File: src/rtl/stopwatch_pkg.sv
// Shared definitions for the stopwatch controller: state codes, BCD
// geometry and the BCD counter helpers.
package stopwatch_pkg;

    localparam int DIGIT_W    = 4;
    localparam int NUM_DIGITS = 4;

    typedef enum logic [1:0] {
        ST_IDLE  = 2'd0,
        ST_RUN   = 2'd1,
        ST_PAUSE = 2'd2,
        ST_HOLD  = 2'd3
    } sw_state_t;

    typedef logic [NUM_DIGITS-1:0][DIGIT_W-1:0] bcd_count_t;

    // Ripple a +1 through the BCD digits; 9999 rolls over to 0000.
    function automatic bcd_count_t bcd_inc(input bcd_count_t c);
        bcd_count_t r;
        logic       carry;
        r     = c;
        carry = 1'b1;
        for (int i = 0; i < NUM_DIGITS; i++) begin
            if (carry) begin
                if (c[i] == 4'd9) begin
                    r[i] = 4'd0;
                end else begin
                    r[i]  = c[i] + 4'd1;
                    carry = 1'b0;
                end
            end
        end
        return r;
    endfunction

    // True when every digit is 9, i.e. the next increment overflows.
    function automatic logic bcd_is_max(input bcd_count_t c);
        logic m;
        m = 1'b1;
        for (int i = 0; i < NUM_DIGITS; i++) begin
            if (c[i] != 4'd9) m = 1'b0;
        end
        return m;
    endfunction

endpackage

File: src/rtl/stopwatch_ctrl_btn_debounce.sv
// Button conditioning: 2-flop synchronizer, strobe-sampled debounce
// filter and a one-cycle event on each accepted press.
module btn_debounce #(
    parameter int DEB_SAMPLES = 3
) (
    input  logic clk,
    input  logic rst_n,
    input  logic strobe,
    input  logic btn_raw,
    output logic press
);

    localparam logic [3:0] LAST_SAMPLE = 4'(DEB_SAMPLES - 1);

    logic       sync1;
    logic       sync2;
    logic       level;
    logic [3:0] run_cnt;

    // Bring the asynchronous button into the clk domain.
    // NOTE: sequential state uses non-blocking assignments so every flop
    // samples the pre-edge value of its neighbours, as the hardware does.
    always_ff @(posedge clk or negedge rst_n) begin
        if (!rst_n) begin
            sync1 <= 1'b0;
            sync2 <= 1'b0;
        end else begin
            sync1 <= btn_raw;
            sync2 <= sync1;
        end
    end

    // Count consecutive strobe samples that disagree with the accepted
    // level; flip the level once enough agree, flagging a rising flip.
    always_ff @(posedge clk or negedge rst_n) begin
        if (!rst_n) begin
            level   <= 1'b0;
            run_cnt <= 4'd0;
            press   <= 1'b0;
        end else begin
            press <= 1'b0;
            if (strobe) begin
                if (sync2 != level) begin
                    if (run_cnt == LAST_SAMPLE) begin
                        level   <= sync2;
                        run_cnt <= 4'd0;
                        press   <= sync2;
                    end else begin
                        run_cnt <= run_cnt + 4'd1;
                    end
                end else begin
                    run_cnt <= 4'd0;
                end
            end
        end
    end

endmodule

File: src/rtl/stopwatch_ctrl.sv
// Stopwatch controller: start/stop and clear buttons drive a four-state
// FSM that gates a 4-digit BCD seconds counter; one digit at a time is
// presented to a scanned display with leading-zero blanking.
module stopwatch_ctrl
    import stopwatch_pkg::*;
#(
    parameter int DEB_SAMPLES = 3,
    parameter bit WRAP_EN     = 1'b1
) (
    input  logic       clk,
    input  logic       rst_n,
    input  logic       pulse_1s,
    input  logic       pulse_fltr,
    input  logic       btn_ss,
    input  logic       btn_clr,
    input  logic [1:0] dig_sel,
    output logic [3:0] dig_val,
    output logic       dig_blank,
    output logic       running,
    output logic       ovf,
    output logic [1:0] state
);

    logic       ss_evt;
    logic       clr_evt;
    sw_state_t  state_q;
    bcd_count_t count;
    logic       count_max;
    logic [3:0] digit_zero;
    logic [3:0] lead_zero;

    btn_debounce #(.DEB_SAMPLES(DEB_SAMPLES)) u_ss (
        .clk    (clk),
        .rst_n  (rst_n),
        .strobe (pulse_fltr),
        .btn_raw(btn_ss),
        .press  (ss_evt)
    );

    btn_debounce #(.DEB_SAMPLES(DEB_SAMPLES)) u_clr (
        .clk    (clk),
        .rst_n  (rst_n),
        .strobe (pulse_fltr),
        .btn_raw(btn_clr),
        .press  (clr_evt)
    );

    assign count_max = bcd_is_max(count);
    assign state     = state_q;

    // Control FSM together with the counter and overflow flag it owns;
    // the tick is judged against the pre-transition state.
    always_ff @(posedge clk or negedge rst_n) begin
        if (!rst_n) begin
            state_q <= ST_IDLE;
            running <= 1'b0;
            ovf     <= 1'b0;
            count   <= '0;
        end else begin
            case (state_q)
                ST_IDLE: begin
                    if (ss_evt) begin
                        state_q <= ST_RUN;
                        running <= 1'b1;
                    end
                end
                ST_RUN: begin
                    if (pulse_1s && count_max && !WRAP_EN) begin
                        // Saturated: freeze at 9999 and park in HOLD.
                        state_q <= ST_HOLD;
                        running <= 1'b0;
                    end else begin
                        if (pulse_1s) begin
                            count <= bcd_inc(count);
                            if (count_max) ovf <= 1'b1;
                        end
                        if (ss_evt) begin
                            state_q <= ST_PAUSE;
                            running <= 1'b0;
                        end
                    end
                end
                ST_PAUSE: begin
                    if (clr_evt) begin
                        state_q <= ST_IDLE;
                        count   <= '0;
                        ovf     <= 1'b0;
                    end else if (ss_evt) begin
                        state_q <= ST_RUN;
                        running <= 1'b1;
                    end
                end
                ST_HOLD: begin
                    if (clr_evt) begin
                        state_q <= ST_IDLE;
                        count   <= '0;
                        ovf     <= 1'b0;
                    end
                end
                default: begin
                    state_q <= ST_IDLE;
                    running <= 1'b0;
                end
            endcase
        end
    end

    // Per-digit zero flags and the leading-zero mask derived from them.
    // NOTE: every output of this combinational block is assigned on every
    // pass, so no latch is inferred.
    always_comb begin
        digit_zero = '0;
        for (int i = 0; i < NUM_DIGITS; i++) begin
            digit_zero[i] = (count[i] == 4'd0);
        end
        lead_zero[3] = digit_zero[3];
        lead_zero[2] = digit_zero[3] & digit_zero[2];
        lead_zero[1] = digit_zero[3] & digit_zero[2] & digit_zero[1];
        lead_zero[0] = 1'b0;
    end

    // Register the scanned digit and its blanking flag (one cycle latency).
    always_ff @(posedge clk or negedge rst_n) begin
        if (!rst_n) begin
            dig_val   <= 4'd0;
            dig_blank <= 1'b0;
        end else begin
            dig_val   <= count[dig_sel];
            dig_blank <= lead_zero[dig_sel];
        end
    end

endmodule

File: config.mk
export PLATFORM = ihp-sg13g2
export DESIGN_NAME = stopwatch_ctrl
export DESIGN_NICKNAME = d
export VERILOG_FILES = /design/src/rtl/stopwatch_pkg.sv /design/src/rtl/stopwatch_ctrl_btn_debounce.sv /design/src/rtl/stopwatch_ctrl.sv
export SDC_FILE = /design/constraint.sdc
export NUM_CORES = 1
export LEC_CHECK = 0
export ABC_AREA = 1
export BUFFER_PORTS_ARGS = -buffer_cell sg13g2_buf_1
export CAP_MARGIN = 20
export CORE_ASPECT_RATIO = 2
export CORE_UTILIZATION = 42
export CTS_BUF_LIST = sg13g2_buf_16
export DETAILED_ROUTE_END_ITERATION = 10
export GPL_TIMING_DRIVEN = 0
export MAX_ROUTING_LAYER = Metal4
export SLEW_MARGIN = 0
export SYNTH_ARGS = -nofsm -noshare
export SYNTH_HDL_FRONTEND = slang
export SYNTH_SLANG_ARGS = --single-unit
File: constraint.sdc
create_clock -name clk -period 1.15 [get_ports clk]
set_input_delay 0.345 -clock clk [delete_from_list [all_inputs] [get_ports clk]]
set_output_delay 0.345 -clock clk [all_outputs]
set_load 0.02 [all_outputs]
==> metrics.csv, run 1 <==
metric,value,unit
tapCellCount,0,
start_kind,flip-flop,
worst_slew_pin_slew,240,ps
clkLatencyLatePin,160,ps
drt-total-wl,6220,um
seq_area_frac_synth,55.6,%
grt_overflow_total,0,
fin_nets,292,
multi_input_area,1370,um^2
hold_path_class,flip-flop to flip-flop,
ir_drop,8.74,mV
setup-tns-final,0,ps
status,"complete, no violations",
netlist_instances,237,
rsz0062_at_grt,no,
routedWlPerCell,21.5,um
clkSinkCount,41,
synth_top_area_cell,dfrbpq_1,
power_density,1210,nW/um^2
cp_max_fo,7,
r2r-start,state[0],
max_slew_margin,90.4,%
yosysWarnings,1,
drv_fanout,0,
syn_area_per_cell,15.2,um^2
initial_core_util,43.0,%
hold_depth,0,
hp-start,u_ss.sync1,
p_leak,276,nW
die_w,101,um
grt_max_degree,9,
cts_tree,done,
max_freq,955,MHz
endpoint_kind,flip-flop,
syn-cell-area,3610,um^2
path_buf_inv,4,
design.core.area,8390,um^2
antenna_found_initial,0,
synth_top_area_share,55.6,%
ys_ff_latch,41,
min_period_over_period,91.0,%
critical-path-slowest-cell,dfrbpq_2,
portBuffers,16,
rrSetupSlack,100,ps
die_y,166,um
first_global_vias,1633,
synth_flop_cell,dfrbpq_1,
drv_cap,0,
drc,0,
synth.distinct_cells,22,
cts-buffers-inserted,9,
path_clk_slew,20,ps
fillers,484,
cp.required,1190,ps
io_pins,17,
via_count,1696,
antenna_cells,0,
dpl.hpwl,4650,um
layout-drive-gt1-share,9.34,%
finalWorstSetupSlack,103,ps
clockBufferDepth,2,
row_count,34,
die_area,16700,um^2
critPathKind,flip-flop to flip-flop,
drtPass1Iterations,4,
whs_endpoint,u_ss.sync2,
layout.cells.non_filler,289,
synth_area_leaders,"dfrbpq_1 56%, nand2_1 6.6%, inv_1 5.7%, a21oi_1 5.5%, o21ai_1 5.3%",
cp_slowest_stage_delay,200,ps
fin_util,51.7,%
place_ws,-162,ps
p_total,0.00525,W
final_antenna_net_count,0,
timing_hold_violations_final,0,
initialDrtViolationCount,110,
cpLargestDelayFamily,simple AND/OR/NAND/NOR gates,
slew_viol_final,0,
skew,4.74,ps
finalSetupViolCount,0,
crit_chain,inv_1 > nor2_2 > buf_1 > nand2_1 > nor2b_2 > buf_2 > inv_2 > nor2_2 > nor2_1 > nor2_1,
regToRegEndpoint,count[9],
synth_fp_nets,245,
ff_latch_area,2020,um^2
period_minus_slack,1050,ps
via_per_inst,5.87,
cp.arrival,1090,ps
grt_usage,7.76,%
grt_pass1_wl,10100,um
place.gp.congestion,0.559,
clockRootBuffer,buf_16,
dp.cells,262,
cts_max_level,3,
worst_r2r_path_depth,10,
area_growth_syn_to_layout,20.2,%
## final cells by class
cell class	instances	share of cell area, %
Buffer	2	0.334
Clock inverter	7	0.878
Clock buffer	9	9.41
Sequential cell	41	46.4
Inverter	40	5.18
Multi-Input combinational cell	154	31.6
Timing Repair Buffer	36	6.15
## cell families after synthesis
kind of cell    count (synthesis)  synth area share (%)
flops                          41                  55.6
simple gates                  101                  23.2
compound gates                 46                  11.7
buf+inv                        42                  6.63
xor+xnor                        7                  2.81
## stage by stage
stage | hold slack (ps) | area [um^2]
final | 193 | 4340
after global routing | 198 | 4340
after CTS | 195 | 4270
after detailed placement | 189 | 3790
after global placement | 186 | 3730
after floorplan | 184 | 3610
## timing repair
action / 4_1_cts / 5_1_grt
hold buffers: 0 / 0
endpoints found under the setup margin: 6 / 9
pin swaps: 1 / 1
setup buffers: 4 / 7
resized for setup: 1 / 6
## state kept, by name (all words and copies together) (netlist names), 2 cells and up
signal / cells
count: 16
dig_val: 4
state: 2
u_clr.run_cnt: 4
u_ss.run_cnt: 4
## cell usage in the layout (no fill, tap or decap), drive strengths merged
cell type,instances
nand2b,4
xnor2,2
inv,47
nor2b,2
buf,47
nor3,10
dfrbpq,41
o21ai,21
a21oi,22
and2,1
nor4,1
xor2,5
nand3,15
nor2,26
nand4,5
a22oi,3
nand2,37
## worst max-delay path by stage
| stage | depth (start not counted) | slack [ps] | to | startpoint |
|---|---|---|---|---|
| 3_5_place_dp | 8 | -160 | count[15] | pulse_1s |
| 5_1_grt | 10 | 10 | count[9] | state[0] |
| 4_1_cts | 8 | 10 | count[12] | state[1] |
| 3_3_place_gp | 1 | -440 | count[10] | rst_n |
| 2_1_floorplan | 7 | 80 | count[15] | pulse_1s |
| 6_report | 10 | 100 | count[9] | state[0] |
## where the power goes
part | switching (W) | internal, W
Clock | 0.000466 | 0.00115
Sequential | 0.000233 | 0.00250
Combinational | 0.000551 | 0.000353
Total | 0.00125 | 0.00400
## routing by layer
metal / global-route usage [%] / wire, um / vias up
Metal5: - / 0 / -
Metal4: 0.330 / 459 / 0
Metal3: 7.03 / 2130 / 54
Metal2: 16.1 / 3630 / 729
Metal1: - / - / 913
## cell usage after synthesis, types with 2 or more instances
cell type	number
buf_1	2
o21ai_1	21
a22oi_1	3
nand3_1	15
xor2_1	5
inv_1	38
nor3_1	10
nand4_1	5
nor2_2	2
nand2_2	4
nand2b_1	4
nor2_1	24
nand2_1	33
a21oi_1	22
xnor2_1	2
dfrbpq_1	41
(Power assumes the default switching activity.)
==> run 2, diff against run 1 <==
Settings changed: CORE_ASPECT_RATIO 2 to 0.6, CTS_BUF_LIST sg13g2_buf_16 to sg13g2_buf_4.
==> run 2 against run 1 <==
Final cell count grew 0.35%. Total power shrank 19%. Worst hold slack lost 5.4 ps. Wire length shrank 2.1%. Critical path depth is the same. Count of clock-buffer cells in the layout is the same. Register-to-register slack lost 50 ps. Sequential cell count is the same. Clock power shrank 60%.
==> metrics.csv, run 2 (synthesis gave the netlist of run 1 again) <==
metric,value,unit,change
place.gp.congestion,0.560,,was 0.559
power_density,1050,nW/um^2,was 1210 nW/um^2
cp.required,1260,ps,was 1190 ps
wl_metal3,3030,um,was 2130 um
cts-buffers-inserted,9,,unchanged
dpl.hpwl,4340,um,was 4650 um
clkLatencyLatePin,240,ps,was 160 ps
die_y,107,um,was 166 um
max_slew_margin,90.8,%,was 90.4%
critPathKind,flip-flop to flip-flop,,unchanged
tapCellCount,0,,unchanged
mostFrequentLayoutCell,inv_1,,unchanged
p_leak,262,nW,was 276 nW
clockRootBuffer,buf_4,,was buf_16
clkSinkCount,41,,unchanged
ff_latch_area,2010,um^2,was 2020 um^2
fin_util,50.2,%,was 51.7%
cp_max_fo,6,,was 7
grt_max_degree,9,,unchanged
largest-register,count,,unchanged
drv_cap,0,,unchanged
max_freq,912,MHz,was 955 MHz
largest_reg_flops,16,,unchanged
finalSetupViolCount,0,,unchanged
slew_viol_final,0,,unchanged
hold_path_class,input port to flip-flop,,was flip-flop to flip-flop
design.core.area,8100,um^2,was 8390 um^2
grt_usage,7.45,%,was 7.76%
via_count,1691,,was 1696
path_clk_slew,40,ps,was 20 ps
period_minus_slack,1100,ps,was 1050 ps
drv_fanout,0,,unchanged
layout_common_cells,"45 x inv_1, 39 x dfrbpq_1, 36 x buf_1",,"was 45 x inv_1, 37 x dfrbpq_1, 35 x buf_1"
timing_hold_violations_final,0,,unchanged
row_count,18,,was 34
layout.cells.non_filler,290,,was 289
area_growth_syn_to_layout,12.6,%,was 20.2%
first_global_vias,1618,,was 1633
min_period_over_period,95.3,%,was 91.0%
clockBufferDepth,2,,unchanged
worst_slew_pin_slew,230,ps,was 240 ps
drc,0,,unchanged
initialDrtViolationCount,51,,was 110
routedWlPerCell,21.0,um,was 21.5 um
fillers,501,,was 484
start_kind,flip-flop,,unchanged
antenna_cells,0,,unchanged
fin_area,4070,um^2,was 4340 um^2
layout-drive-gt1-share,8.28,%,was 9.34%
fin_nets,293,,was 292
io_pins,17,,unchanged
portBuffers,16,,unchanged
skew,6.85,ps,was 4.74 ps
die_w,155,um,was 101 um
drt-total-wl,6090,um,was 6220 um
initial_core_util,44.6,%,was 43.0%
dp.cells,262,,unchanged
via_per_inst,5.83,,was 5.87
ir_drop,11.5,mV,was 8.74 mV
multi_input_area,1370,um^2,about the same
antenna_found_initial,0,,unchanged
ctsHoldBuffers,0,,unchanged
cts_max_level,3,,unchanged
cts_tree,done,,unchanged
grt_pass1_wl,9450,um,was 10100 um
grt_overflow_total,0,,unchanged
final_antenna_net_count,0,,unchanged
route.metal4.wl,86,um,was 459 um
die_area,16500,um^2,was 16700 um^2
holdWs,188,ps,was 193 ps
cp.arrival,1210,ps,was 1090 ps
metal2Wirelength,2970,um,was 3630 um
status,"complete, no violations",,unchanged
drtPass1Iterations,4,,unchanged
dpl-instance-area,3790,um^2,unchanged
endpoint_kind,flip-flop,,unchanged
-- run 2: power breakdown --
part | switching [W] | internal (W)
sequential | 0.000223 | 0.00248
clock | 0.000339 | 0.000305
combinational | 0.000554 | 0.000348
total | 0.00112 | 0.00313
-- run 2: worst paths after layout --
path	startpoint	to	slack [ps]	cells after the start
min	btn_clr	u_clr.sync1	190	1
min in group asynchronous	rst_n	dig_val[0]	390	2
min reg2reg	u_ss.sync1	u_ss.sync2	190	0
max reg2reg	state[1]	count[9]	50	10
max in group asynchronous	rst_n	count[1]	200	4
max	state[1]	count[9]	50	10
-- run 2: routing by layer --
layer / global-route usage, % / part of all wire (%) / up-vias
Metal4: 0 / 1.4 / 0
Metal3: 9.81 / 50 / 37
Metal5: - / 0 / -
Metal1: - / - / 898
Metal2: 11.7 / 49 / 756
-- run 2: through the flow --
stage / setup WS (ps) / setup TNS, ps / total power (W)
finish: 53.9 / 0 / 0.00425
global route: -26.6 / -43.1 / 0.00447
CTS: 10.2 / 0 / 0.00422
detailed placement: -152 / -2810 / 0.00356
global placement: -454 / -19200 / 0.00354
floorplan: 76.6 / 0 / 0.00329
-- run 2: area by class of cell --
cell class              count  area share [%]
clock inverters             7           0.937
multi-input cells         154            33.6
plain buffers               2           0.357
repair buffers             37            6.87
clock buffers               9            3.21
flip-flops and latches     41            49.5
inverters                  40            5.53
-- run 2: critical path, cell delays in order (launching register included) --
cell      delay (ps)
dfrbpq_2         230
inv_4             30
nand3_1          140
nand2_2           90
nand2_2           80
nor2b_2          110
buf_2            120
inv_2             40
nor2_2            50
nor2_1            40
nor2_1            50
-- run 2: what timing repair did --
item                                    4_1_cts  5_1_grt
setup buffers                                 3        9
hold endpoints to repair                      0        0
resized for setup                             2        1
endpoints found under the setup margin        6        9
pin swaps                                     2        5
==> run 3, diff against run 2 <==
Settings changed: ABC_AREA 1 to default, BUFFER_PORTS_ARGS -buffer_cell sg13g2_buf_1 to -buffer_cell sg13g2_buf_4.
==> run 3 against run 2 <==
The flow now finishes with violations (setup timing). Count of clock-buffer cells in the layout unchanged. Non-clock buffer count up 18. Via count up 4.1%. First-iteration DRC count up 75%. Critical path type unchanged. Largest cell class unchanged.
==> metrics.csv, run 3 <==
metric,value,unit,change
status,"complete, but fails checks",,"was complete, no violations"
violations,setup timing,,
tapCellCount,0,,unchanged
layout_common_cells,"36 x buf_1, 31 x dfrbpq_1, 27 x o21ai_1",,"was 45 x inv_1, 39 x dfrbpq_1, 36 x buf_1"
muxShareOfSynthArea,5.50,%,was 0%
fin_nets,283,,was 293
die_area,17000,um^2,was 16500 um^2
worst_r2r_path_depth,7,,was 10
setup-tns-final,-394,ps,was 0 ps
fin_util,51.5,%,was 50.2%
synth_top_area_cell,dfrbpq_1,,unchanged
fillers,493,,was 501
hold_depth,0,,was 1
row_count,19,,was 18
grt_usage,7.44,%,was 7.45%
skew,9.97,ps,was 6.85 ps
critical-path-slowest-cell,or4_1,,was dfrbpq_2
path_common_cell,nand4_1,,
seq_area_frac_synth,53.4,%,was 55.6%
route.top_layer_used,Metal4,,unchanged
via_per_inst,6.29,,was 5.83
cts_max_level,3,,unchanged
largest-register,count,,unchanged
drv_fanout,0,,unchanged
p_leak,290,nW,was 262 nW
cp_max_fo,8,,was 6
ff_latch_area,2030,um^2,was 2010 um^2
cp.arrival,1320,ps,was 1210 ps
place_ws,-278,ps,was -152 ps
syn_area_per_cell,17.7,um^2,was 15.2 um^2
grt_max_degree,9,,unchanged
multi_input_area,1640,um^2,was 1370 um^2
period_minus_slack,1220,ps,was 1100 ps
design.core.area,8760,um^2,was 8100 um^2
clockRootBuffer,buf_4,,unchanged
die_y,108,um,was 107 um
drc,0,,unchanged
largest_reg_flops,16,,unchanged
area_growth_syn_to_layout,19.7,%,was 12.6%
initialDrtViolationCount,89,,was 51
clkLatencyLatePin,230,ps,was 240 ps
min_period_over_period,106,%,was 95.3%
power_density,1110,nW/um^2,was 1050 nW/um^2
syn-cell-area,3760,um^2,was 3610 um^2
endpoint_kind,flip-flop,,unchanged
ir_drop,8.95,mV,was 11.5 mV
ys_ff_latch,41,,unchanged
portBuffers,14,,was 16
die_w,157,um,was 155 um
holdWs,193,ps,was 188 ps
grt_overflow_total,0,,unchanged
drt-total-wl,6830,um,was 6090 um
max_slew_margin,90.0,%,was 90.8%
cp.required,1250,ps,was 1260 ps
synth_compound_area_share,14.2,%,was 11.7%
grt_pass1_wl,10500,um,was 9450 um
route.metal4.wl,184,um,was 86 um
synth_most_common_cell,dfrbpq_1,,unchanged
rsz0062_at_grt,yes,,
wl_metal3,3350,um,was 3030 um
path_clk_slew,50,ps,was 40 ps
netlist_instances,213,,was 237
dpl.hpwl,4500,um,was 4340 um
finalSetupViolCount,10,,was 0
synth_top_area_share,53.4,%,was 55.6%
layout-drive-gt1-share,16.8,%,was 8.28%
mostFrequentLayoutCell,buf_1,,was inv_1
synth_common_cells,"41 x dfrbpq_1, 27 x o21ai_1, 15 x inv_1, 14 x nand2_1, 12 x nand2b_1",,"was 41 x dfrbpq_1, 38 x inv_1, 33 x nand2_1, 24 x nor2_1, 22 x a21oi_1"
synth_flop_cell,dfrbpq_1,,unchanged
max_freq,819,MHz,was 912 MHz
timing_hold_violations_final,0,,unchanged
initial_core_util,43.0,%,was 44.6%
cp_slowest_stage_delay,230,ps,about the same
via_count,1761,,was 1691
drtPass1Iterations,4,,unchanged
first_global_vias,1792,,was 1618
routedWlPerCell,24.4,um,was 21.0 um
final_antenna_net_count,0,,unchanged
critPathKind,flip-flop to flip-flop,,unchanged
cts_tree,done,,unchanged
worst_slew_pin_slew,250,ps,was 230 ps
antenna_found_initial,0,,unchanged
hold_path_class,flip-flop to flip-flop,,was input port to flip-flop
synthSimpleGateAreaFrac,21.2,%,was 23.2%
drv_cap,0,,unchanged
synthXorXnorAreaFrac,1.93,%,was 2.81%
synth_comb_area_leader,simple AND/OR/NAND/NOR gates,,unchanged
place.gp.congestion,0.550,,was 0.560
metal2Wirelength,3300,um,was 2970 um
synth_area_leaders,"dfrbpq_1 53%, o21ai_1 6.5%, mux4_1 4.1%, a21o_1 3.0%, nand2b_1 2.9%",,"was dfrbpq_1 56%, nand2_1 6.6%, inv_1 5.7%, a21oi_1 5.5%, o21ai_1 5.3%"
slew_viol_final,0,,unchanged
clkSinkCount,41,,unchanged
finalWorstSetupSlack,-70.9,ps,was 53.9 ps
antenna_cells,0,,unchanged
yosysWarnings,1,,unchanged
synth_fp_nets,221,,was 245
clockBufferDepth,2,,unchanged
start_kind,flip-flop,,unchanged
cts-buffers-inserted,9,,unchanged
io_pins,17,,unchanged
synth.distinct_cells,30,,was 22
crit_chain,nand2b_2 > or4_1 > a221oi_1 > buf_2 > buf_8 > nand4_1 > nand4_1,,was inv_4 > nand3_1 > nand2_2 > nand2_2 > nor2b_2 > buf_2 > inv_2 > nor2_2 > nor2_1 > nor2_1
[run 3: changes by cell type in the layout (fill, tap and decap cells not counted), sizes merged, moves of 6 or more]
cell,delta
inv,-25
a21o,+9
a21oi,-11
o21ai,+6
nand2,-23
buf,+18
nor2,-16
nand2b,+9
[run 3: cells by family after synthesis]
group / count (synthesis)
simple gates: 86
compound gates: 53
flops: 41
buf+inv: 21
mux: 7
xor+xnor: 5
[run 3: where the power goes]
group,internal [W],switching [W]
clock network,0.000306,0.000345
logic,0.000750,0.000747
registers,0.00255,0.000307
[run 3: what timing repair did]
| item | 4_1_cts | 5_1_grt |
|---|---|---|
| resized for setup | 12 | 10 |
| setup buffers | 12 | 15 |
| setup endpoints to repair | 15 | 12 |
| hold buffers | 0 | 0 |
| pin swaps | 5 | 10 |
[run 3: per-layer routing]
metal / GRT usage (%) / vias up
Metal5: - / -
Metal4: 0.233 / 0
Metal3: 10.0 / 38
Metal2: 11.4 / 799
Metal1: - / 924
[run 3: final timing paths]
kind,startpoint,slack [ps],to
min in group asynchronous,rst_n,480,u_clr.run_cnt[2]
min reg2reg,u_clr.sync1,190,u_clr.sync2
max reg2reg,count[2],-70,count[15]
min,u_clr.sync1,190,u_clr.sync2
max in group asynchronous,rst_n,320,state[0]
max,count[2],-70,count[15]
[run 3: area by class of cell]
type | count | area share, %
Buffer | 6 | 1.37
Clock buffer | 9 | 2.90
Clock inverter | 7 | 0.846
Inverter | 15 | 1.81
Multi-Input combinational cell | 151 | 36.3
Sequential cell | 41 | 45.0
Timing Repair Buffer | 51 | 11.8
[run 3: through the flow]
| stage | total power (W) | std cells | instance area [um^2] |
|---|---|---|---|
| 2_1_floorplan | 0.00365 | 213 | 3770 |
| 3_3_place_gp | 0.00405 | 227 | 3970 |
| 3_5_place_dp | 0.00410 | 237 | 4040 |
| 4_1_cts | 0.00487 | 265 | 4340 |
| 5_1_grt | 0.00527 | 280 | 4510 |
| 6_report | 0.00501 | 280 | 4510 |
[run 3: critical path, delay by kind of cell (launching register included)]
family,cells,cell delay (ps)
DFF,1,200
AOI/OAI and AO/OA,1,160
buffers and inverters,2,220
and+or+nand+nor,4,510
